## src/rtl/self_test_pkg.sv

```systemverilog
`default_nettype none
// ============================================================================
// Module   : self_test_pkg
// Purpose  : Shared definitions for the self-test result monitor. Holds the
//            monitor FSM state encoding, the report framing constants and a
//            helper that assembles the report header word.
// Contents : state_e        - IDLE / ARMED / REPORT / DONE
//            RPT_MAGIC      - tag in the top byte of report word 0
//            RPT_WORDS      - number of words in one report
//            HDR_*          - bit positions of the header fields
//            build_header() - packs magic, pass, timeout and status
// Revision : 1.0 - initial release
// ============================================================================
package self_test_pkg;

    typedef enum logic [1:0] {
        ST_IDLE   = 2'd0,
        ST_ARMED  = 2'd1,
        ST_REPORT = 2'd2,
        ST_DONE   = 2'd3
    } state_e;

    localparam logic [7:0] RPT_MAGIC       = 8'hA5;
    localparam int         RPT_WORDS       = 4;
    localparam int         RPT_IDX_W       = 2;
    localparam int         STATUS_W        = 3;

    localparam int         HDR_MAGIC_LSB   = 24;
    localparam int         HDR_PASS_BIT    = 4;
    localparam int         HDR_TIMEOUT_BIT = 3;
    localparam int         HDR_STATUS_LSB  = 0;

    // Header word: {magic, 19'b0, pass, timeout, status}
    function automatic logic [31:0] build_header(
        input logic                pass,
        input logic                timeout,
        input logic [STATUS_W-1:0] status
    );
        logic [31:0] hdr;
        hdr                                   = '0;
        hdr[HDR_MAGIC_LSB +: 8]               = RPT_MAGIC;
        hdr[HDR_PASS_BIT]                     = pass;
        hdr[HDR_TIMEOUT_BIT]                  = timeout;
        hdr[HDR_STATUS_LSB +: STATUS_W]       = status;
        return hdr;
    endfunction

endpackage
`default_nettype wire

```

## src/rtl/self_test_report_tx.sv

```systemverilog
`default_nettype none
// ============================================================================
// Module   : self_test_report_tx
// Purpose  : Streams the four captured report words over a valid/ready port.
//            A load pulse restarts the word index at 0 and raises valid; the
//            index advances only on an accepted transfer, and valid drops
//            after the last word is accepted.
// Ports    : clk            in   clock, rising edge
//            reset          in   synchronous active-low reset
//            i_load         in   start a new report (one-cycle pulse)
//            i_word0..3     in   report words, held stable by the caller
//            i_rpt_ready    in   host accepts the current word
//            o_rpt_data     out  current report word (0 while idle)
//            o_rpt_valid    out  report word valid
//            o_last_accept  out  pulse: final word accepted this cycle
// Revision : 1.0 - initial release
// ============================================================================
module self_test_report_tx
    import self_test_pkg::*;
(
    input  logic        clk,
    input  logic        reset,
    input  logic        i_load,
    input  logic [31:0] i_word0,
    input  logic [31:0] i_word1,
    input  logic [31:0] i_word2,
    input  logic [31:0] i_word3,
    input  logic        i_rpt_ready,
    output logic [31:0] o_rpt_data,
    output logic        o_rpt_valid,
    output logic        o_last_accept
);

    localparam logic [RPT_IDX_W-1:0] C_LAST_IDX = RPT_IDX_W'(RPT_WORDS - 1);

    logic [RPT_IDX_W-1:0] idx_q;
    logic [RPT_IDX_W-1:0] idx_d;
    logic                 valid_q;
    logic                 valid_d;
    logic                 w_xfer;
    logic [31:0]          w_word;

    assign w_xfer        = valid_q & i_rpt_ready;
    assign o_last_accept = w_xfer & (idx_q == C_LAST_IDX);

    always_comb begin
        idx_d   = idx_q;
        valid_d = valid_q;
        if (i_load) begin
            idx_d   = '0;
            valid_d = 1'b1;
        end else if (w_xfer) begin
            // Index wraps back to 0 after the last word; valid closes the report.
            idx_d = idx_q + 1'b1;
            if (idx_q == C_LAST_IDX) begin
                valid_d = 1'b0;
            end
        end
    end

    always_ff @(posedge clk) begin
        if (!reset) begin
            idx_q   <= '0;
            valid_q <= 1'b0;
        end else begin
            idx_q   <= idx_d;
            valid_q <= valid_d;
        end
    end

    always_comb begin
        w_word = '0;
        case (idx_q)
            2'd0:    w_word = i_word0;
            2'd1:    w_word = i_word1;
            2'd2:    w_word = i_word2;
            default: w_word = i_word3;
        endcase
    end

    // Data is forced to zero outside a report so the port is quiet when idle.
    assign o_rpt_data  = valid_q ? w_word : 32'd0;
    assign o_rpt_valid = valid_q;

endmodule
`default_nettype wire

```

## src/rtl/self_test_monitor.sv

```systemverilog
`default_nettype none
// ============================================================================
// Module   : self_test_monitor
// Purpose  : Consumer end of the self-tester result interface. Arms on
//            i_start, watches the tester done level for a rising edge while a
//            watchdog counts, then snapshots status/count/perf and the
//            watchdog value and streams a 4-word report to the host.
// Params   : TIMEOUT_CYCLES  watchdog limit after arm (0 disables it)
//            PASS_STATUS     status code meaning "passed"
//            EXP_COUNT       required result count (0 = not checked)
// Ports    : clk             in   clock, rising edge
//            reset           in   synchronous active-low reset
//            i_start         in   arm pulse, honoured in IDLE or DONE
//            i_test_status   in   tester status code (3 bits)
//            i_result_count  in   tester result count
//            i_perf_counter  in   tester perf counter
//            i_test_done     in   tester done level
//            o_rpt_data      out  report word
//            o_rpt_valid     out  report word valid
//            i_rpt_ready     in   host ready
//            o_busy          out  armed or reporting
//            o_pass          out  verdict, valid in DONE
//            o_timeout       out  watchdog fired this run
// Revision : 1.0 - initial release
// ============================================================================
module self_test_monitor
    import self_test_pkg::*;
#(
    parameter int unsigned TIMEOUT_CYCLES = 1000000,
    parameter logic [2:0]  PASS_STATUS    = 3'd1,
    parameter logic [31:0] EXP_COUNT      = 32'd0
) (
    input  logic        clk,
    input  logic        reset,
    input  logic        i_start,
    input  logic [2:0]  i_test_status,
    input  logic [31:0] i_result_count,
    input  logic [31:0] i_perf_counter,
    input  logic        i_test_done,
    output logic [31:0] o_rpt_data,
    output logic        o_rpt_valid,
    input  logic        i_rpt_ready,
    output logic        o_busy,
    output logic        o_pass,
    output logic        o_timeout
);

    localparam logic        C_WDOG_EN    = (TIMEOUT_CYCLES != 0);
    localparam logic [31:0] C_WDOG_LIMIT = 32'(TIMEOUT_CYCLES - 32'd1);

    state_e      state_q,       state_d;
    logic        done_q,        done_d;
    logic [31:0] wdog_q,        wdog_d;
    logic [2:0]  snap_status_q, snap_status_d;
    logic [31:0] snap_count_q,  snap_count_d;
    logic [31:0] snap_perf_q,   snap_perf_d;
    logic [31:0] snap_wdog_q,   snap_wdog_d;
    logic        snap_pass_q,   snap_pass_d;
    logic        timeout_q,     timeout_d;
    logic        pass_q,        pass_d;

    logic        w_done_edge;
    logic        w_timeout_hit;
    logic        w_capture;
    logic        w_count_ok;
    logic        w_cap_pass;
    logic        w_load;
    logic        w_last_accept;
    logic [31:0] w_word0;

    // done_q tracks the done level every cycle, so a level that is already
    // high when the monitor arms never looks like an edge.
    assign w_done_edge   = i_test_done & ~done_q;
    // A done edge in the same cycle as the limit takes priority over timeout.
    assign w_timeout_hit = C_WDOG_EN & (wdog_q == C_WDOG_LIMIT) & ~w_done_edge;
    assign w_capture     = w_done_edge | w_timeout_hit;
    assign w_count_ok    = (EXP_COUNT == 32'd0) | (i_result_count == EXP_COUNT);
    assign w_cap_pass    = (i_test_status == PASS_STATUS) & ~w_timeout_hit & w_count_ok;

    always_comb begin
        state_d       = state_q;
        done_d        = i_test_done;
        wdog_d        = wdog_q;
        snap_status_d = snap_status_q;
        snap_count_d  = snap_count_q;
        snap_perf_d   = snap_perf_q;
        snap_wdog_d   = snap_wdog_q;
        snap_pass_d   = snap_pass_q;
        timeout_d     = timeout_q;
        pass_d        = pass_q;
        w_load        = 1'b0;

        case (state_q)
            ST_IDLE, ST_DONE: begin
                if (i_start) begin
                    state_d   = ST_ARMED;
                    wdog_d    = 32'd0;
                    timeout_d = 1'b0;
                    pass_d    = 1'b0;
                end
            end
            ST_ARMED: begin
                if (wdog_q != 32'hFFFF_FFFF) begin
                    wdog_d = wdog_q + 32'd1;
                end
                if (w_capture) begin
                    snap_status_d = i_test_status;
                    snap_count_d  = i_result_count;
                    snap_perf_d   = i_perf_counter;
                    snap_wdog_d   = wdog_q;
                    snap_pass_d   = w_cap_pass;
                    timeout_d     = w_timeout_hit;
                    w_load        = 1'b1;
                    state_d       = ST_REPORT;
                end
            end
            ST_REPORT: begin
                // The verdict is published only once the host has the whole report.
                if (w_last_accept) begin
                    state_d = ST_DONE;
                    pass_d  = snap_pass_q;
                end
            end
            default: begin
                state_d = ST_IDLE;
            end
        endcase
    end

    always_ff @(posedge clk) begin
        if (!reset) begin
            state_q       <= ST_IDLE;
            done_q        <= 1'b0;
            wdog_q        <= 32'd0;
            snap_status_q <= 3'd0;
            snap_count_q  <= 32'd0;
            snap_perf_q   <= 32'd0;
            snap_wdog_q   <= 32'd0;
            snap_pass_q   <= 1'b0;
            timeout_q     <= 1'b0;
            pass_q        <= 1'b0;
        end else begin
            state_q       <= state_d;
            done_q        <= done_d;
            wdog_q        <= wdog_d;
            snap_status_q <= snap_status_d;
            snap_count_q  <= snap_count_d;
            snap_perf_q   <= snap_perf_d;
            snap_wdog_q   <= snap_wdog_d;
            snap_pass_q   <= snap_pass_d;
            timeout_q     <= timeout_d;
            pass_q        <= pass_d;
        end
    end

    assign w_word0 = build_header(snap_pass_q, timeout_q, snap_status_q);

    self_test_report_tx u_report_tx (
        .clk           (clk),
        .reset         (reset),
        .i_load        (w_load),
        .i_word0       (w_word0),
        .i_word1       (snap_count_q),
        .i_word2       (snap_perf_q),
        .i_word3       (snap_wdog_q),
        .i_rpt_ready   (i_rpt_ready),
        .o_rpt_data    (o_rpt_data),
        .o_rpt_valid   (o_rpt_valid),
        .o_last_accept (w_last_accept)
    );

    assign o_busy    = (state_q == ST_ARMED) | (state_q == ST_REPORT);
    assign o_pass    = pass_q;
    assign o_timeout = timeout_q;

endmodule
`default_nettype wire

```

## config.mk

```make
export PLATFORM = ihp-sg13g2
export DESIGN_NAME = self_test_monitor
export DESIGN_NICKNAME = d
export VERILOG_FILES = /design/src/rtl/self_test_pkg.sv /design/src/rtl/self_test_report_tx.sv /design/src/rtl/self_test_monitor.sv
export SDC_FILE = /design/constraint.sdc
export NUM_CORES = 1
export LEC_CHECK = 0
export BUFFER_PORTS_ARGS = -buffer_cell sg13g2_buf_4
export CAP_MARGIN = 20
export CORE_MARGIN = 20
export CORE_UTILIZATION = 53
export DETAILED_ROUTE_END_ITERATION = 12
export MAX_ROUTING_LAYER = Metal4
export PLACE_DENSITY = 0.89
export SLEW_MARGIN = 20
export SYNTH_ARGS = -nofsm -noshare
export SYNTH_HDL_FRONTEND = slang
export SYNTH_SLANG_ARGS = --single-unit
```

## constraint.sdc

```tcl
create_clock -name clk -period 1.3 [get_ports clk]
set_input_delay 0.065 -clock clk [delete_from_list [all_inputs] [get_ports clk]]
set_output_delay 0.065 -clock clk [all_outputs]
set_load 0.01 [all_outputs]
```

==> flow_summary.html, run 1 <==
<table>
<tr><th>Metric</th><th>Value</th></tr>
<tr><th colspan="2">Yosys</th></tr>
<tr><td>Area fraction in compound gates after synthesis</td><td>0.195</td></tr>
<tr><td>Post-Syn Area</td><td>0.0148 mm^2</td></tr>
<tr><td>Gate count of the mapped netlist</td><td>897</td></tr>
<tr><td>Mean cell area of the mapped netlist</td><td>16.5 um^2</td></tr>
<tr><td>Simple-gate portion of the synthesized area</td><td>0.203</td></tr>
<tr><td>Top-area cell type share of the netlist area</td><td>0.464</td></tr>
<tr><td>Largest cells by area after synthesis</td><td>sg13g2_dfrbpq_1 46%, sg13g2_o21ai_1 9.0%, sg13g2_nand3b_1 7.6%</td></tr>
<tr><td>Library cell with the highest instance count after synthesis</td><td>sg13g2_o21ai_1</td></tr>
<tr><td>Synth cell types</td><td>34</td></tr>
<tr><td>Mux contribution to synthesized area</td><td>0.0472</td></tr>
<tr><td>Sequential-to-total area share from yosys stat</td><td>0.464</td></tr>
<tr><td>Leading register cell type out of synthesis</td><td>sg13g2_dfrbpq_1</td></tr>
<tr><td>Number of warnings printed during yosys synthesis</td><td>1</td></tr>
<tr><td>Synth cell count leaders</td><td>146 x sg13g2_o21ai_1, 140 x sg13g2_dfrbpq_1, 120 x sg13g2_a21oi_1</td></tr>
<tr><td>Number of synthesized register bits</td><td>140</td></tr>
<tr><td>Dominant cell type by area after synthesis</td><td>sg13g2_dfrbpq_1</td></tr>
<tr><td>Dominant combinational cell family by area after synthesis</td><td>simple AND/OR/NAND/NOR gates</td></tr>
<tr><td>XOR/XNOR Fraction of Synth Area</td><td>0.00392</td></tr>
<tr><th colspan="2">Setup path</th></tr>
<tr><td>Most used cell, CP</td><td>sg13g2_buf_2</td></tr>
<tr><td>Worst endpoint data arrival time</td><td>2.15 ns</td></tr>
<tr><td>Delay of the slowest critical-path stage</td><td>0.39 ns</td></tr>
<tr><td>Largest fanout on the critical path</td><td>3</td></tr>
<tr><td>Ordered list of cells on the worst path</td><td>buf_2 &gt; nand3_1 &gt; buf_1 &gt; nor4_2 &gt; buf_2 &gt; nand4_1 &gt; mux2_1 &gt; a21oi_2</td></tr>
<tr><td>Critical Path Sink Type</td><td>register</td></tr>
<tr><td>Critical-path top delay cell</td><td>sg13g2_nand4_1</td></tr>
<tr><td>Cell depth of the worst flop-to-flop path</td><td>8</td></tr>
<tr><td>Required time at the endpoint of the critical path</td><td>1.55 ns</td></tr>
<tr><td>Element type at the critical path start</td><td>register</td></tr>
<tr><td>Crit Path Category</td><td>register to register</td></tr>
<tr><td>Worst R2R Setup Slack</td><td>-0.60 ns</td></tr>
<tr><th colspan="2">CTS</th></tr>
<tr><td>CTS tree</td><td>built</td></tr>
<tr><td>Clk sink count</td><td>140</td></tr>
<tr><td>Clock tree root buffer cell</td><td>sg13g2_buf_8</td></tr>
<tr><td>Clock insertion delay at the later pin of the skew report</td><td>0.40 ns</td></tr>
<tr><td>Clock transition time at the flip-flop clock pins of the worst setup and hold paths</td><td>0.03 ns</td></tr>
<tr><td>Deepest level of the CTS H-tree</td><td>5</td></tr>
<tr><td>Cts bufs inserted</td><td>49</td></tr>
<tr><td>Max Buffers Root-to-Sink</td><td>3</td></tr>
<tr><th colspan="2">Run status</th></tr>
<tr><td>Result of the run</td><td>finished, violations left</td></tr>
<tr><td>Violations in the final reports</td><td>max-fanout violations, negative setup slack</td></tr>
<tr><th colspan="2">GRT</th></tr>
<tr><td>First-pass GRT wire length</td><td>86,600 um</td></tr>
<tr><td>Global-route usage over all layers</td><td>0.258</td></tr>
<tr><td>Largest net degree at the start of global routing</td><td>17</td></tr>
<tr><td>Total global routing overflow</td><td>0</td></tr>
<tr><td>Number of antenna violations at the first check in global routing</td><td>0</td></tr>
<tr><td>Vias in the first global route</td><td>10,500</td></tr>
<tr><th colspan="2">Drt</th></tr>
<tr><td>Antenna-violating nets left</td><td>0</td></tr>
<tr><td>Remaining design rule violation count</td><td>0</td></tr>
<tr><td>Amount of wire on Metal4 after detailed routing</td><td>19,400 um</td></tr>
<tr><td>Initial drt markers</td><td>2,822</td></tr>
<tr><td>Total length of routed Metal3 wires</td><td>31,800 um</td></tr>
<tr><td>Wire per inst</td><td>52.6 um</td></tr>
<tr><td>Wire length on Metal2</td><td>26,000 um</td></tr>
<tr><td>Via count</td><td>12,600</td></tr>
<tr><td>Drt first pass iters</td><td>10</td></tr>
<tr><td>Post-DR vias/cell</td><td>8.59</td></tr>
<tr><td>Routed WL</td><td>77,200 um</td></tr>
<tr><td>Top layer in use</td><td>Metal4</td></tr>
<tr><th colspan="2">Finish</th></tr>
<tr><td>Count of nets after finishing</td><td>1,529</td></tr>
<tr><td>Post-route design area</td><td>0.0233 mm^2</td></tr>
<tr><td>Area grow syn2layout</td><td>57.6%</td></tr>
<tr><td>Diode count</td><td>0</td></tr>
<tr><td>Layout cell share with drive strength beyond 1</td><td>0.273</td></tr>
<tr><td>Filler cell count</td><td>506</td></tr>
<tr><th colspan="2">STA</th></tr>
<tr><td>Worst Clk Skew</td><td>0.0178 ns</td></tr>
<tr><td>Final period util</td><td>1.46</td></tr>
<tr><td>Fmax</td><td>527 MHz</td></tr>
<tr><td>Unrepaired setup endpoints after global routing</td><td>yes</td></tr>
<tr><td>Final worst slack</td><td>-0.598 ns</td></tr>
<tr><td>Max Transition Viols Final</td><td>0</td></tr>
<tr><td>Setup-violating endpoint count in the final report</td><td>167</td></tr>
<tr><td>Max-fanout violation count</td><td>1</td></tr>
<tr><td>Relative slew slack</td><td>0.816</td></tr>
<tr><td>Min cycle time layout</td><td>1.90 ns</td></tr>
<tr><td>Setup total negative slack</td><td>-65.30 ns</td></tr>
<tr><td>Worst-margin pin slew</td><td>0.461 ns</td></tr>
<tr><td>Final hold violation count</td><td>0</td></tr>
<tr><th colspan="2">Floorplanning</th></tr>
<tr><td>Number of top-level pins</td><td>108</td></tr>
<tr><td>Total number of tap cells</td><td>0</td></tr>
<tr><td>Core footprint</td><td>0.0271 mm^2</td></tr>
<tr><td>Number of rows created at floorplan</td><td>43</td></tr>
<tr><td>DIE AREA</td><td>0.0429 mm^2</td></tr>
<tr><td>Starting density of the core</td><td>0.546</td></tr>
<tr><td>Die boundary height</td><td>207 um</td></tr>
<tr><td>DIE WIDTH</td><td>207 um</td></tr>
<tr><th colspan="2">Place</th></tr>
<tr><td>Final HPWL DP</td><td>26,900 um</td></tr>
<tr><td>Placed inst area</td><td>0.0182 mm^2</td></tr>
<tr><td>Number of input and output port buffers inserted</td><td>107</td></tr>
<tr><td>Last weighted congestion value of the routability-driven placer</td><td>0.574</td></tr>
<tr><td>Worst slack at placement</td><td>-0.169 ns</td></tr>
<tr><th colspan="2">Power</th></tr>
<tr><td>Total power divided by cell area</td><td>560 mW/mm^2</td></tr>
<tr><td>Standby leakage power</td><td>563 nW</td></tr>
<tr><td>Largest voltage drop on the vdd net</td><td>8.41 mV</td></tr>
<tr><td>Overall power consumption</td><td>13.1 mW</td></tr>
<tr><th colspan="2">Min path</th></tr>
<tr><td>Classification of the worst-slack hold path</td><td>input pin to register</td></tr>
<tr><td>Hold Crit Depth</td><td>4</td></tr>
<tr><th colspan="2">Flow run</th></tr>
<tr><td>Max-Cap Viols</td><td>0</td></tr>
</table>
## critical path, delay by kind of cell, from the launching register on
| kind | cells | cell delay (ns) |
|---|---|---|
| multiplexers | 1 | 0.26 |
| AND/OR/NAND/NOR | 3 | 0.71 |
| buffers and inverters | 3 | 0.44 |
| AO/OA/AOI/OAI | 1 | 0.10 |
| flip-flops | 1 | 0.25 |
## worst paths after layout
check                                   endpoint             start
worst max-delay path                  wdog_q[25]        wdog_q[21]
worst min-delay path                  wdog_q[31]           i_start
worst max register to register        wdog_q[25]        wdog_q[21]
worst min register to register  snap_count_q[27]  snap_count_q[27]
## layout by cell type (no fill, tap or decap), types with 6 or more instances in the layout
master,count
sg13g2_mux2_1,28
sg13g2_dfrbpq_1,127
sg13g2_buf_4,115
sg13g2_nand4_1,19
sg13g2_nand2_1,34
sg13g2_nand3b_1,89
sg13g2_a21oi_2,50
sg13g2_buf_16,35
sg13g2_nor2_2,9
sg13g2_nor2_1,7
sg13g2_or4_1,6
sg13g2_dfrbpq_2,13
sg13g2_and2_1,13
sg13g2_buf_8,88
sg13g2_nor3_1,7
sg13g2_nor2b_1,23
sg13g2_a221oi_1,9
sg13g2_a22oi_1,25
sg13g2_nor2b_2,6
sg13g2_dlygate4sd3_1,70
sg13g2_nand2b_1,14
sg13g2_buf_2,62
sg13g2_nor3_2,6
sg13g2_a21oi_1,71
sg13g2_o21ai_1,146
sg13g2_inv_1,30
sg13g2_nor4_2,8
sg13g2_buf_1,158
sg13g2_nand3_1,20
sg13g2_tiehi,140
## cells by family (layout without fill, tap and decap cells)
logic type                after synthesis  count (layout)
DFF                                   140             140
AOI/OAI and AO/OA                     305             305
and+or+nand+nor                       286             286
buffers and inverters                 128             559
xor gates and xnor gates                4               4
other                                   1             140
muxes                                  33              33
## sequential cells by signal (all words and copies together) (netlist names)
signal                   flops
wdog_q                      32
state_q                      2
o_timeout                    1
snap_pass_q                  1
o_pass                       1
snap_status_q                3
snap_count_q                32
snap_perf_q                 32
snap_wdog_q                 32
done_q                       1
u_report_tx.idx_q            2
u_report_tx.o_rpt_valid      1
## repair_timing
action | CTS | global route
hold buffers | 70 | 0
resized for setup | 110 | 155
endpoints found under the setup margin | 170 | 171
endpoints found under the hold margin | 74 | 0
pin swaps | 85 | 131
gates cloned | 0 | 0
setup buffers | 28 | 59
## cell type report
| type | instances | area, um^2 | share of cell area |
|---|---|---|---|
| multi-input combinational | 628 | 7070 | 0.303 |
| sequential | 140 | 6880 | 0.295 |
| timing repair buffer | 479 | 6680 | 0.286 |
| clock buffer | 49 | 1500 | 0.0645 |
| tie | 140 | 1020 | 0.0436 |
| inverter | 19 | 105 | 0.00451 |
| clock inverter | 12 | 65.3 | 0.00280 |
## layer usage
layer	track usage	vias to the layer above
Metal5	-	-
Metal4	0.0807	0
Metal3	0.252	2549
Metal2	0.444	5718
Metal1	-	4335
## power by group
| group | switching (mW) | internal, mW |
|---|---|---|
| Combinational | 0.690 | 0.525 |
| Sequential | 0.0553 | 5.95 |
| Clock | 2.15 | 3.69 |
## through the flow
step                std cells   util  hold WS, ns
finish                   1467  0.861       0.0969
detailed placement       1256  0.673        0.227
floorplan                1036      -        0.152
global route             1467  0.861       0.0908
global placement         1255  0.673        0.226
CTS                      1414  0.804       0.0490
No activity file was read; power rests on OpenSTA's default activity.
==> run 2, diff against run 1 <==
- REMOVE_ABC_BUFFERS: not set -> 1
==> run 2 against run 1 <==
- sequential power hardly changed
- setup slack better by 0.37 ns
- largest power group unchanged
- critical endpoint is now snap_perf_q[26]
- the run still ends with max-fanout violations, negative setup slack unresolved
- combinational power is 21% lower
- flip-flop and latch count stayed put
- highest routed layer unchanged
- clock skew is 0.0013 ns higher
- largest cell class is now sequential cells
==> flow_summary.html, run 2 (synthesis results as in run 1) <==
<table>
<tr><th>Metric</th><th>Value</th></tr>
<tr><th colspan="2">Drt</th></tr>
<tr><td>Via count</td><td>9,456 (was 12,600)</td></tr>
<tr><td>Initial drt markers</td><td>858 (was 2,822)</td></tr>
<tr><td>Total length of routed Metal3 wires</td><td>16,400 um (was 31,800 um)</td></tr>
<tr><td>Post-DR vias/cell</td><td>6.61 (was 8.59)</td></tr>
<tr><td>Routed WL</td><td>44,300 um (was 77,200 um)</td></tr>
<tr><td>Wire per inst</td><td>31.0 um (was 52.6 um)</td></tr>
<tr><td>Wire length on Metal2</td><td>22,800 um (was 26,000 um)</td></tr>
<tr><td>Remaining design rule violation count</td><td>0 (unchanged)</td></tr>
<tr><td>Drt first pass iters</td><td>5 (was 10)</td></tr>
<tr><td>Antenna-violating nets left</td><td>0 (unchanged)</td></tr>
<tr><td>Amount of wire on Metal4 after detailed routing</td><td>5090 um (was 19,400 um)</td></tr>
<tr><th colspan="2">Setup path</th></tr>
<tr><td>Required time at the endpoint of the critical path</td><td>1.54 ns (was 1.55 ns)</td></tr>
<tr><td>Element type at the critical path start</td><td>register (unchanged)</td></tr>
<tr><td>Worst setup path startpoint</td><td>wdog_q[17] (was wdog_q[21])</td></tr>
<tr><td>Worst endpoint data arrival time</td><td>1.77 ns (was 2.15 ns)</td></tr>
<tr><td>Cell depth of the worst flop-to-flop path</td><td>8 (unchanged)</td></tr>
<tr><td>Launch instance of the worst register-to-register path</td><td>wdog_q[17] (was wdog_q[21])</td></tr>
<tr><td>Most used cell, CP</td><td>sg13g2_buf_8 (was sg13g2_buf_2)</td></tr>
<tr><td>Crit Path Category</td><td>register to register (unchanged)</td></tr>
<tr><td>Critical Path Sink Type</td><td>register (unchanged)</td></tr>
<tr><td>Delay of the slowest critical-path stage</td><td>0.26 ns (was 0.39 ns)</td></tr>
<tr><td>Ordered list of cells on the worst path</td><td>and4_1 &gt; nand3_1 &gt; nor4_2 &gt; buf_8 &gt; buf_8 &gt; buf_2 &gt; o21ai_1 &gt; a21oi_1 (was buf_2 &gt; nand3_1 &gt; buf_1 &gt; nor4_2 &gt; buf_2 &gt; nand4_1 &gt; mux2_1 &gt; a21oi_2)</td></tr>
<tr><td>Largest fanout on the critical path</td><td>8 (was 3)</td></tr>
<tr><td>Critical-path top delay cell</td><td>sg13g2_nor4_2 (was sg13g2_nand4_1)</td></tr>
<tr><th colspan="2">STA</th></tr>
<tr><td>Fmax</td><td>653 MHz (was 527 MHz)</td></tr>
<tr><td>WHS</td><td>0.246 ns (was 0.0969 ns)</td></tr>
<tr><td>Min cycle time layout</td><td>1.53 ns (was 1.90 ns)</td></tr>
<tr><td>Setup-violating endpoint count in the final report</td><td>144 (was 167)</td></tr>
<tr><td>Final hold violation count</td><td>0 (unchanged)</td></tr>
<tr><td>Final worst slack</td><td>-0.232 ns (was -0.598 ns)</td></tr>
<tr><td>Worst Clk Skew</td><td>0.0191 ns (was 0.0178 ns)</td></tr>
<tr><td>Unrepaired setup endpoints after global routing</td><td>yes (unchanged)</td></tr>
<tr><td>Max Transition Viols Final</td><td>0 (unchanged)</td></tr>
<tr><td>Relative slew slack</td><td>0.890 (was 0.816)</td></tr>
<tr><td>Worst-margin pin slew</td><td>0.275 ns (was 0.461 ns)</td></tr>
<tr><td>Max-fanout violation count</td><td>1 (unchanged)</td></tr>
<tr><td>Final period util</td><td>1.18 (was 1.46)</td></tr>
<tr><td>Setup total negative slack</td><td>-22.25 ns (was -65.30 ns)</td></tr>
<tr><th colspan="2">Place</th></tr>
<tr><td>Number of input and output port buffers inserted</td><td>107 (unchanged)</td></tr>
<tr><td>Worst slack at placement</td><td>-0.296 ns (was -0.169 ns)</td></tr>
<tr><td>Last weighted congestion value of the routability-driven placer</td><td>0.637 (was 0.574)</td></tr>
<tr><td>Instance count after placement with tap cells included</td><td>1,263 (was 1,256)</td></tr>
<tr><td>Placed inst area</td><td>0.0183 mm^2 (was 0.0182 mm^2)</td></tr>
<tr><td>Final HPWL DP</td><td>25,800 um (was 26,900 um)</td></tr>
<tr><th colspan="2">Power</th></tr>
<tr><td>Overall power consumption</td><td>12.3 mW (was 13.1 mW)</td></tr>
<tr><td>Switching fraction of total power</td><td>0.179 (was 0.222)</td></tr>
<tr><td>Sequential share of power</td><td>0.486 (was 0.460)</td></tr>
<tr><td>Internal power</td><td>10.1 mW (was 10.2 mW)</td></tr>
<tr><td>Standby leakage power</td><td>529 nW (was 563 nW)</td></tr>
<tr><td>Largest voltage drop on the vdd net</td><td>14.3 mV (was 8.41 mV)</td></tr>
<tr><td>Total power divided by cell area</td><td>542 mW/mm^2 (was 560 mW/mm^2)</td></tr>
<tr><td>Net Switching</td><td>2.21 mW (was 2.90 mW)</td></tr>
<tr><td>Share of power burned in the clock network</td><td>0.436 (was 0.447)</td></tr>
<tr><td>Combinational share of power</td><td>0.078 (was 0.093)</td></tr>
<tr><th colspan="2">GRT</th></tr>
<tr><td>Number of antenna violations at the first check in global routing</td><td>0 (unchanged)</td></tr>
<tr><td>Global-route usage over all layers</td><td>0.171 (was 0.258)</td></tr>
<tr><td>Largest net degree at the start of global routing</td><td>17 (unchanged)</td></tr>
<tr><td>Vias in the first global route</td><td>8,886 (was 10,500)</td></tr>
<tr><td>Total global routing overflow</td><td>0 (unchanged)</td></tr>
<tr><td>First-pass GRT wire length</td><td>61,500 um (was 86,600 um)</td></tr>
<tr><th colspan="2">CTS</th></tr>
<tr><td>Clock insertion delay at the later pin of the skew report</td><td>0.39 ns (was 0.40 ns)</td></tr>
<tr><td>Clock tree root buffer cell</td><td>sg13g2_buf_8 (unchanged)</td></tr>
<tr><td>Clk sink count</td><td>140 (unchanged)</td></tr>
<tr><td>Cts bufs inserted</td><td>49 (unchanged)</td></tr>
<tr><td>Clock transition time at the flip-flop clock pins of the worst setup and hold paths</td><td>0.03 ns (about the same)</td></tr>
<tr><td>Deepest level of the CTS H-tree</td><td>5 (unchanged)</td></tr>
<tr><td>CTS tree</td><td>built (unchanged)</td></tr>
<tr><td>Max Buffers Root-to-Sink</td><td>3 (unchanged)</td></tr>
<tr><th colspan="2">Finish</th></tr>
<tr><td>Leading cell type in the layout, fill and taps excluded</td><td>sg13g2_o21ai_1 (was sg13g2_buf_1)</td></tr>
<tr><td>Layout cell share with drive strength beyond 1</td><td>0.241 (was 0.273)</td></tr>
<tr><td>Count of nets after finishing</td><td>1,492 (was 1,529)</td></tr>
<tr><td>Utilization of the core after routing</td><td>0.840 (was 0.861)</td></tr>
<tr><td>Diode count</td><td>0 (unchanged)</td></tr>
<tr><td>Commonest cells after routing, fill and taps aside</td><td>146 x sg13g2_o21ai_1, 140 x sg13g2_tiehi, 133 x sg13g2_buf_1 (was 158 x sg13g2_buf_1, 146 x sg13g2_o21ai_1, 140 x sg13g2_tiehi)</td></tr>
<tr><td>Post-route design area</td><td>0.0227 mm^2 (was 0.0233 mm^2)</td></tr>
<tr><td>Area grow syn2layout</td><td>53.7% (was 57.6%)</td></tr>
<tr><td>Final std cells w/o fill</td><td>1,430 (was 1,467)</td></tr>
<tr><td>Filler cell count</td><td>831 (was 506)</td></tr>
<tr><th colspan="2">Flow run</th></tr>
<tr><td>Max-Cap Viols</td><td>0 (unchanged)</td></tr>
<tr><th colspan="2">Floorplanning</th></tr>
<tr><td>Number of rows created at floorplan</td><td>43 (unchanged)</td></tr>
<tr><td>Total number of tap cells</td><td>0 (unchanged)</td></tr>
<tr><td>Number of top-level pins</td><td>108 (unchanged)</td></tr>
<tr><td>Die boundary height</td><td>207 um (unchanged)</td></tr>
<tr><td>DIE AREA</td><td>0.0429 mm^2 (unchanged)</td></tr>
<tr><td>DIE WIDTH</td><td>207 um (unchanged)</td></tr>
<tr><td>Core footprint</td><td>0.0271 mm^2 (unchanged)</td></tr>
<tr><td>Starting density of the core</td><td>0.546 (unchanged)</td></tr>
<tr><th colspan="2">Run status</th></tr>
<tr><td>Violations in the final reports</td><td>max-fanout violations, negative setup slack (unchanged)</td></tr>
<tr><td>Result of the run</td><td>finished, violations left (unchanged)</td></tr>
<tr><th colspan="2">Min path</th></tr>
<tr><td>HP Start</td><td>i_test_done (was i_start)</td></tr>
<tr><td>Classification of the worst-slack hold path</td><td>input pin to register (unchanged)</td></tr>
<tr><td>Hold Crit Depth</td><td>3 (was 4)</td></tr>
</table>
-- run 2: layer usage --
layer | up-vias | global-route usage | share of wire
Metal3 | 751 | 0.166 | 0.37
Metal5 | - | - | 0
Metal1 | 4268 | - | -
Metal2 | 4437 | 0.336 | 0.51
Metal4 | 0 | 0.0125 | 0.11
-- run 2: cell type report --
type,count,area [um^2],area share
Clock inverter,12,65.3,0.00287
Inverter,19,105,0.00463
Timing Repair Buffer,442,6310,0.277
Tie cell,140,1020,0.0447
Multi-Input combinational cell,628,6850,0.302
Clock buffer,49,1500,0.0662
Sequential cell,140,6880,0.303
-- run 2: power by group through the flow --
| stage | registers [mW] | clock network, mW | logic (mW) |
|---|---|---|---|
| global placement | 6.03 | 0 | 0.673 |
| finish | 5.99 | 5.37 | 0.964 |
| detailed placement | 6.03 | 0 | 0.688 |
| global route | 5.99 | 5.61 | 1.02 |
| CTS | 5.99 | 5.31 | 0.855 |
| floorplan | 6.04 | 0 | 0.318 |
-- run 2: worst paths after layout --
| path | end | slack (ns) |
|---|---|---|
| worst max-delay path | snap_perf_q[26] | -0.23 |
| worst min-delay path | done_q | 0.25 |
| worst min register to register | snap_count_q[15] | 0.30 |
| worst max register to register | snap_perf_q[26] | -0.23 |
-- run 2: worst max-delay path: cells and delay by family (launching register included) --
kind | cells | cell delay, ns
buffers and inverters | 3 | 0.37
AO/OA/AOI/OAI | 2 | 0.18
flip-flops | 1 | 0.20
AND/OR/NAND/NOR | 3 | 0.62
-- run 2: timing repair --
item | CTS | global route
setup buffers | 22 | 20
endpoints found under the hold margin | 74 | 0
pin swaps | 56 | 108
endpoints found under the setup margin | 165 | 169
resized for setup | 113 | 85
hold buffers | 71 | 0
==> run 3, diff against run 2 <==
- CORE_UTILIZATION: 53 -> 63
- PLACE_DENSITY: 0.89 -> 0.95
- clock period: 1.3 -> 1.95 ns (I/O delays scaled with it)
==> run 3 against run 2 <==
- the run ends with max-fanout violations unresolved
- utilization increased by 4.5 points
- fmax decreased by 17%
- critical path type unchanged
- register-to-register slack improved by 0.34 ns
- largest power group unchanged
- routed wire length decreased by 20%
- highest routed layer unchanged
==> flow_summary.html, run 3 (synthesis results as in run 1) <==
<table>
<tr><th>Metric</th><th>Value</th></tr>
<tr><th colspan="2">Run status</th></tr>
<tr><td>Result of the run</td><td>finished, violations left (unchanged)</td></tr>
<tr><td>Violations in the final reports</td><td>max-fanout violations (was max-fanout violations, negative setup slack)</td></tr>
<tr><th colspan="2">Setup path</th></tr>
<tr><td>Ordered list of cells on the worst path</td><td>and4_1 &gt; nand3_1 &gt; nor4_2 &gt; buf_1 &gt; buf_1 &gt; buf_1 &gt; o21ai_1 &gt; a21oi_1 (was and4_1 &gt; nand3_1 &gt; nor4_2 &gt; buf_8 &gt; buf_8 &gt; buf_2 &gt; o21ai_1 &gt; a21oi_1)</td></tr>
<tr><td>Launch instance of the worst register-to-register path</td><td>wdog_q[0] (was wdog_q[17])</td></tr>
<tr><td>Reg2reg end</td><td>snap_count_q[20] (was snap_perf_q[26])</td></tr>
<tr><td>Worst endpoint data arrival time</td><td>2.07 ns (was 1.77 ns)</td></tr>
<tr><td>Most used cell, CP</td><td>sg13g2_buf_1 (was sg13g2_buf_8)</td></tr>
<tr><td>Largest fanout on the critical path</td><td>8 (unchanged)</td></tr>
<tr><td>Family of cells with the greatest summed delay on the critical path</td><td>simple AND/OR/NAND/NOR gates (unchanged)</td></tr>
<tr><td>Required time at the endpoint of the critical path</td><td>2.18 ns (was 1.54 ns)</td></tr>
<tr><td>Delay of the slowest critical-path stage</td><td>0.26 ns (about the same)</td></tr>
<tr><td>Worst R2R Setup Slack</td><td>0.11 ns (was -0.23 ns)</td></tr>
<tr><td>Critical Path Sink Type</td><td>register (unchanged)</td></tr>
<tr><td>Critical-path top delay cell</td><td>sg13g2_dfrbpq_1 (was sg13g2_nor4_2)</td></tr>
<tr><td>Element type at the critical path start</td><td>register (unchanged)</td></tr>
<tr><td>Combined buffer and inverter count along the critical path</td><td>3 (unchanged)</td></tr>
<tr><td>Crit Path Category</td><td>register to register (unchanged)</td></tr>
<tr><td>Cell depth of the worst flop-to-flop path</td><td>8 (unchanged)</td></tr>
<tr><th colspan="2">Power</th></tr>
<tr><td>Share of power burned in the clock network</td><td>0.440 (was 0.436)</td></tr>
<tr><td>Total power divided by cell area</td><td>405 mW/mm^2 (was 542 mW/mm^2)</td></tr>
<tr><td>Combinational share of power</td><td>0.065 (was 0.078)</td></tr>
<tr><td>Sequential share of power</td><td>0.495 (was 0.486)</td></tr>
<tr><td>Switching fraction of total power</td><td>0.173 (was 0.179)</td></tr>
<tr><td>Net Switching</td><td>1.40 mW (was 2.21 mW)</td></tr>
<tr><td>Standby leakage power</td><td>343 nW (was 529 nW)</td></tr>
<tr><td>Largest voltage drop on the vdd net</td><td>6.24 mV (was 14.3 mV)</td></tr>
<tr><td>Internal power</td><td>6.68 mW (was 10.1 mW)</td></tr>
<tr><th colspan="2">STA</th></tr>
<tr><td>Final worst slack</td><td>0.112 ns (was -0.232 ns)</td></tr>
<tr><td>Setup-violating endpoint count in the final report</td><td>0 (was 144)</td></tr>
<tr><td>Min cycle time layout</td><td>1.84 ns (was 1.53 ns)</td></tr>
<tr><td>Worst Clk Skew</td><td>0.00798 ns (was 0.0191 ns)</td></tr>
<tr><td>Relative slew slack</td><td>0.853 (was 0.890)</td></tr>
<tr><td>Final period util</td><td>0.943 (was 1.18)</td></tr>
<tr><td>Unrepaired setup endpoints after global routing</td><td>no (was yes)</td></tr>
<tr><td>Worst-margin pin slew</td><td>0.369 ns (was 0.275 ns)</td></tr>
<tr><td>Fmax</td><td>544 MHz (was 653 MHz)</td></tr>
<tr><td>Max-fanout violation count</td><td>1 (unchanged)</td></tr>
<tr><td>WHS</td><td>0.0496 ns (was 0.246 ns)</td></tr>
<tr><td>Max Transition Viols Final</td><td>0 (unchanged)</td></tr>
<tr><td>Final hold violation count</td><td>0 (unchanged)</td></tr>
<tr><th colspan="2">Drt</th></tr>
<tr><td>Initial drt markers</td><td>996 (was 858)</td></tr>
<tr><td>Top layer in use</td><td>Metal4 (unchanged)</td></tr>
<tr><td>Remaining design rule violation count</td><td>0 (unchanged)</td></tr>
<tr><td>Drt first pass iters</td><td>5 (unchanged)</td></tr>
<tr><td>Wire length on Metal2</td><td>18,700 um (was 22,800 um)</td></tr>
<tr><td>Total length of routed Metal3 wires</td><td>13,900 um (was 16,400 um)</td></tr>
<tr><td>Via count</td><td>8,300 (was 9,456)</td></tr>
<tr><td>Post-DR vias/cell</td><td>6.37 (was 6.61)</td></tr>
<tr><td>Amount of wire on Metal4 after detailed routing</td><td>2700 um (was 5090 um)</td></tr>
<tr><td>Wire per inst</td><td>27.1 um (was 31.0 um)</td></tr>
<tr><td>Antenna-violating nets left</td><td>0 (unchanged)</td></tr>
<tr><td>Routed WL</td><td>35,300 um (was 44,300 um)</td></tr>
<tr><th colspan="2">Floorplanning</th></tr>
<tr><td>Number of rows created at floorplan</td><td>39 (was 43)</td></tr>
<tr><td>DIE WIDTH</td><td>193 um (was 207 um)</td></tr>
<tr><td>Core footprint</td><td>0.0225 mm^2 (was 0.0271 mm^2)</td></tr>
<tr><td>DIE AREA</td><td>0.0373 mm^2 (was 0.0429 mm^2)</td></tr>
<tr><td>Starting density of the core</td><td>0.657 (was 0.546)</td></tr>
<tr><td>Number of top-level pins</td><td>108 (unchanged)</td></tr>
<tr><td>Total number of tap cells</td><td>0 (unchanged)</td></tr>
<tr><td>Die boundary height</td><td>193 um (was 207 um)</td></tr>
<tr><th colspan="2">CTS</th></tr>
<tr><td>CTS tree</td><td>built (unchanged)</td></tr>
<tr><td>Clock tree root buffer cell</td><td>sg13g2_buf_8 (unchanged)</td></tr>
<tr><td>Buffer count from post-CTS setup fixing</td><td>0 (was 22)</td></tr>
<tr><td>Clock insertion delay at the later pin of the skew report</td><td>0.37 ns (was 0.39 ns)</td></tr>
<tr><td>Deepest level of the CTS H-tree</td><td>5 (unchanged)</td></tr>
<tr><td>Clock transition time at the flip-flop clock pins of the worst setup and hold paths</td><td>0.03 ns (about the same)</td></tr>
<tr><td>Cts bufs inserted</td><td>49 (unchanged)</td></tr>
<tr><td>Clk sink count</td><td>140 (unchanged)</td></tr>
<tr><td>Max Buffers Root-to-Sink</td><td>3 (unchanged)</td></tr>
<tr><th colspan="2">Min path</th></tr>
<tr><td>HP Start</td><td>i_start (was i_test_done)</td></tr>
<tr><td>Hold EP</td><td>wdog_q[31] (was done_q)</td></tr>
<tr><td>Hold Crit Depth</td><td>4 (was 3)</td></tr>
<tr><td>Classification of the worst-slack hold path</td><td>input pin to register (unchanged)</td></tr>
<tr><th colspan="2">Finish</th></tr>
<tr><td>Diode count</td><td>0 (unchanged)</td></tr>
<tr><td>Leading cell type in the layout, fill and taps excluded</td><td>sg13g2_o21ai_1 (unchanged)</td></tr>
<tr><td>Final std cells w/o fill</td><td>1,303 (was 1,430)</td></tr>
<tr><td>Commonest cells after routing, fill and taps aside</td><td>146 x sg13g2_o21ai_1, 140 x sg13g2_dfrbpq_1, 140 x sg13g2_tiehi (was 146 x sg13g2_o21ai_1, 140 x sg13g2_tiehi, 133 x sg13g2_buf_1)</td></tr>
<tr><td>Count of nets after finishing</td><td>1,365 (was 1,492)</td></tr>
<tr><td>Layout cell share with drive strength beyond 1</td><td>0.131 (was 0.241)</td></tr>
<tr><td>Filler cell count</td><td>673 (was 831)</td></tr>
<tr><td>Utilization of the core after routing</td><td>0.885 (was 0.840)</td></tr>
<tr><td>Post-route design area</td><td>0.0199 mm^2 (was 0.0227 mm^2)</td></tr>
<tr><td>Area grow syn2layout</td><td>34.6% (was 53.7%)</td></tr>
<tr><th colspan="2">Place</th></tr>
<tr><td>Last weighted congestion value of the routability-driven placer</td><td>0.667 (was 0.637)</td></tr>
<tr><td>Final HPWL DP</td><td>23,800 um (was 25,800 um)</td></tr>
<tr><td>Number of input and output port buffers inserted</td><td>107 (unchanged)</td></tr>
<tr><td>Instance count after placement with tap cells included</td><td>1,172 (was 1,263)</td></tr>
<tr><td>Worst slack at placement</td><td>0.282 ns (was -0.296 ns)</td></tr>
<tr><td>Placed inst area</td><td>0.0172 mm^2 (was 0.0183 mm^2)</td></tr>
<tr><th colspan="2">GRT</th></tr>
<tr><td>First-pass GRT wire length</td><td>54,800 um (was 61,500 um)</td></tr>
<tr><td>Global-route usage over all layers</td><td>0.175 (was 0.171)</td></tr>
<tr><td>Largest net degree at the start of global routing</td><td>17 (unchanged)</td></tr>
<tr><td>Number of antenna violations at the first check in global routing</td><td>0 (unchanged)</td></tr>
<tr><td>Vias in the first global route</td><td>7,974 (was 8,886)</td></tr>
<tr><td>Total global routing overflow</td><td>0 (unchanged)</td></tr>
<tr><th colspan="2">Flow run</th></tr>
<tr><td>Max-Cap Viols</td><td>0 (unchanged)</td></tr>
</table>
## run 3: timing repair
action | CTS | global route
setup endpoints to repair | 0 | 1
hold endpoints to repair | 74 | 0
hold buffers | 70 | 0
resized for setup | 0 | 1
## run 3: area by class of cell
| class | count | area (um^2) | share of cell area |
|---|---|---|---|
| Tie cell | 140 | 1020 | 0.0510 |
| Inverter | 19 | 103 | 0.00519 |
| Timing Repair Buffer | 315 | 3720 | 0.187 |
| Sequential cell | 140 | 6860 | 0.344 |
| Multi-Input combinational cell | 628 | 6650 | 0.334 |
| Clock buffer | 49 | 1500 | 0.0755 |
| Clock inverter | 12 | 65.3 | 0.00328 |
## run 3: worst min-delay path, delay by kind of cell
family,cells,cell delay (ns)
compound gates,2,0.15
buf+inv,2,0.13
## run 3: stage by stage
step,TNS (ns),power (mW)
6_report,0,8.08
4_1_cts,0,8.05
3_3_place_gp,0,4.43
2_1_floorplan,-336.82,4.24
5_1_grt,0,8.28
3_5_place_dp,0,4.44
## run 3: routing by layer
layer | vias up | GRT usage
Metal2 | 3840 | 0.348
Metal1 | 4016 | -
Metal3 | 444 | 0.171
Metal4 | 0 | 0.00687
Metal5 | - | -
## run 3: power groups by stage
stage | Sequential (mW) | Combinational [mW] | Clock (mW)
after floorplan | 4.03 | 0.212 | 0
after detailed placement | 4.03 | 0.411 | 0
final | 4.00 | 0.527 | 3.55
after CTS | 4.00 | 0.505 | 3.55
after global routing | 4.00 | 0.567 | 3.72
after global placement | 4.02 | 0.402 | 0
## run 3: how the worst max path moves through the flow
stage | start | end | slack (ns) | cells past startpoint
2_1_floorplan | state_q[0] | state_q[0] | -3.31 | 5
3_3_place_gp | wdog_q[8] | wdog_q[27] | 0.35 | 7
3_5_place_dp | wdog_q[0] | snap_perf_q[19] | 0.28 | 8
4_1_cts | u_report_tx.idx_q[0] | o_rpt_data[23] | 0.14 | 5
5_1_grt | wdog_q[0] | snap_count_q[20] | 0.04 | 8
6_report | wdog_q[0] | snap_count_q[20] | 0.11 | 8
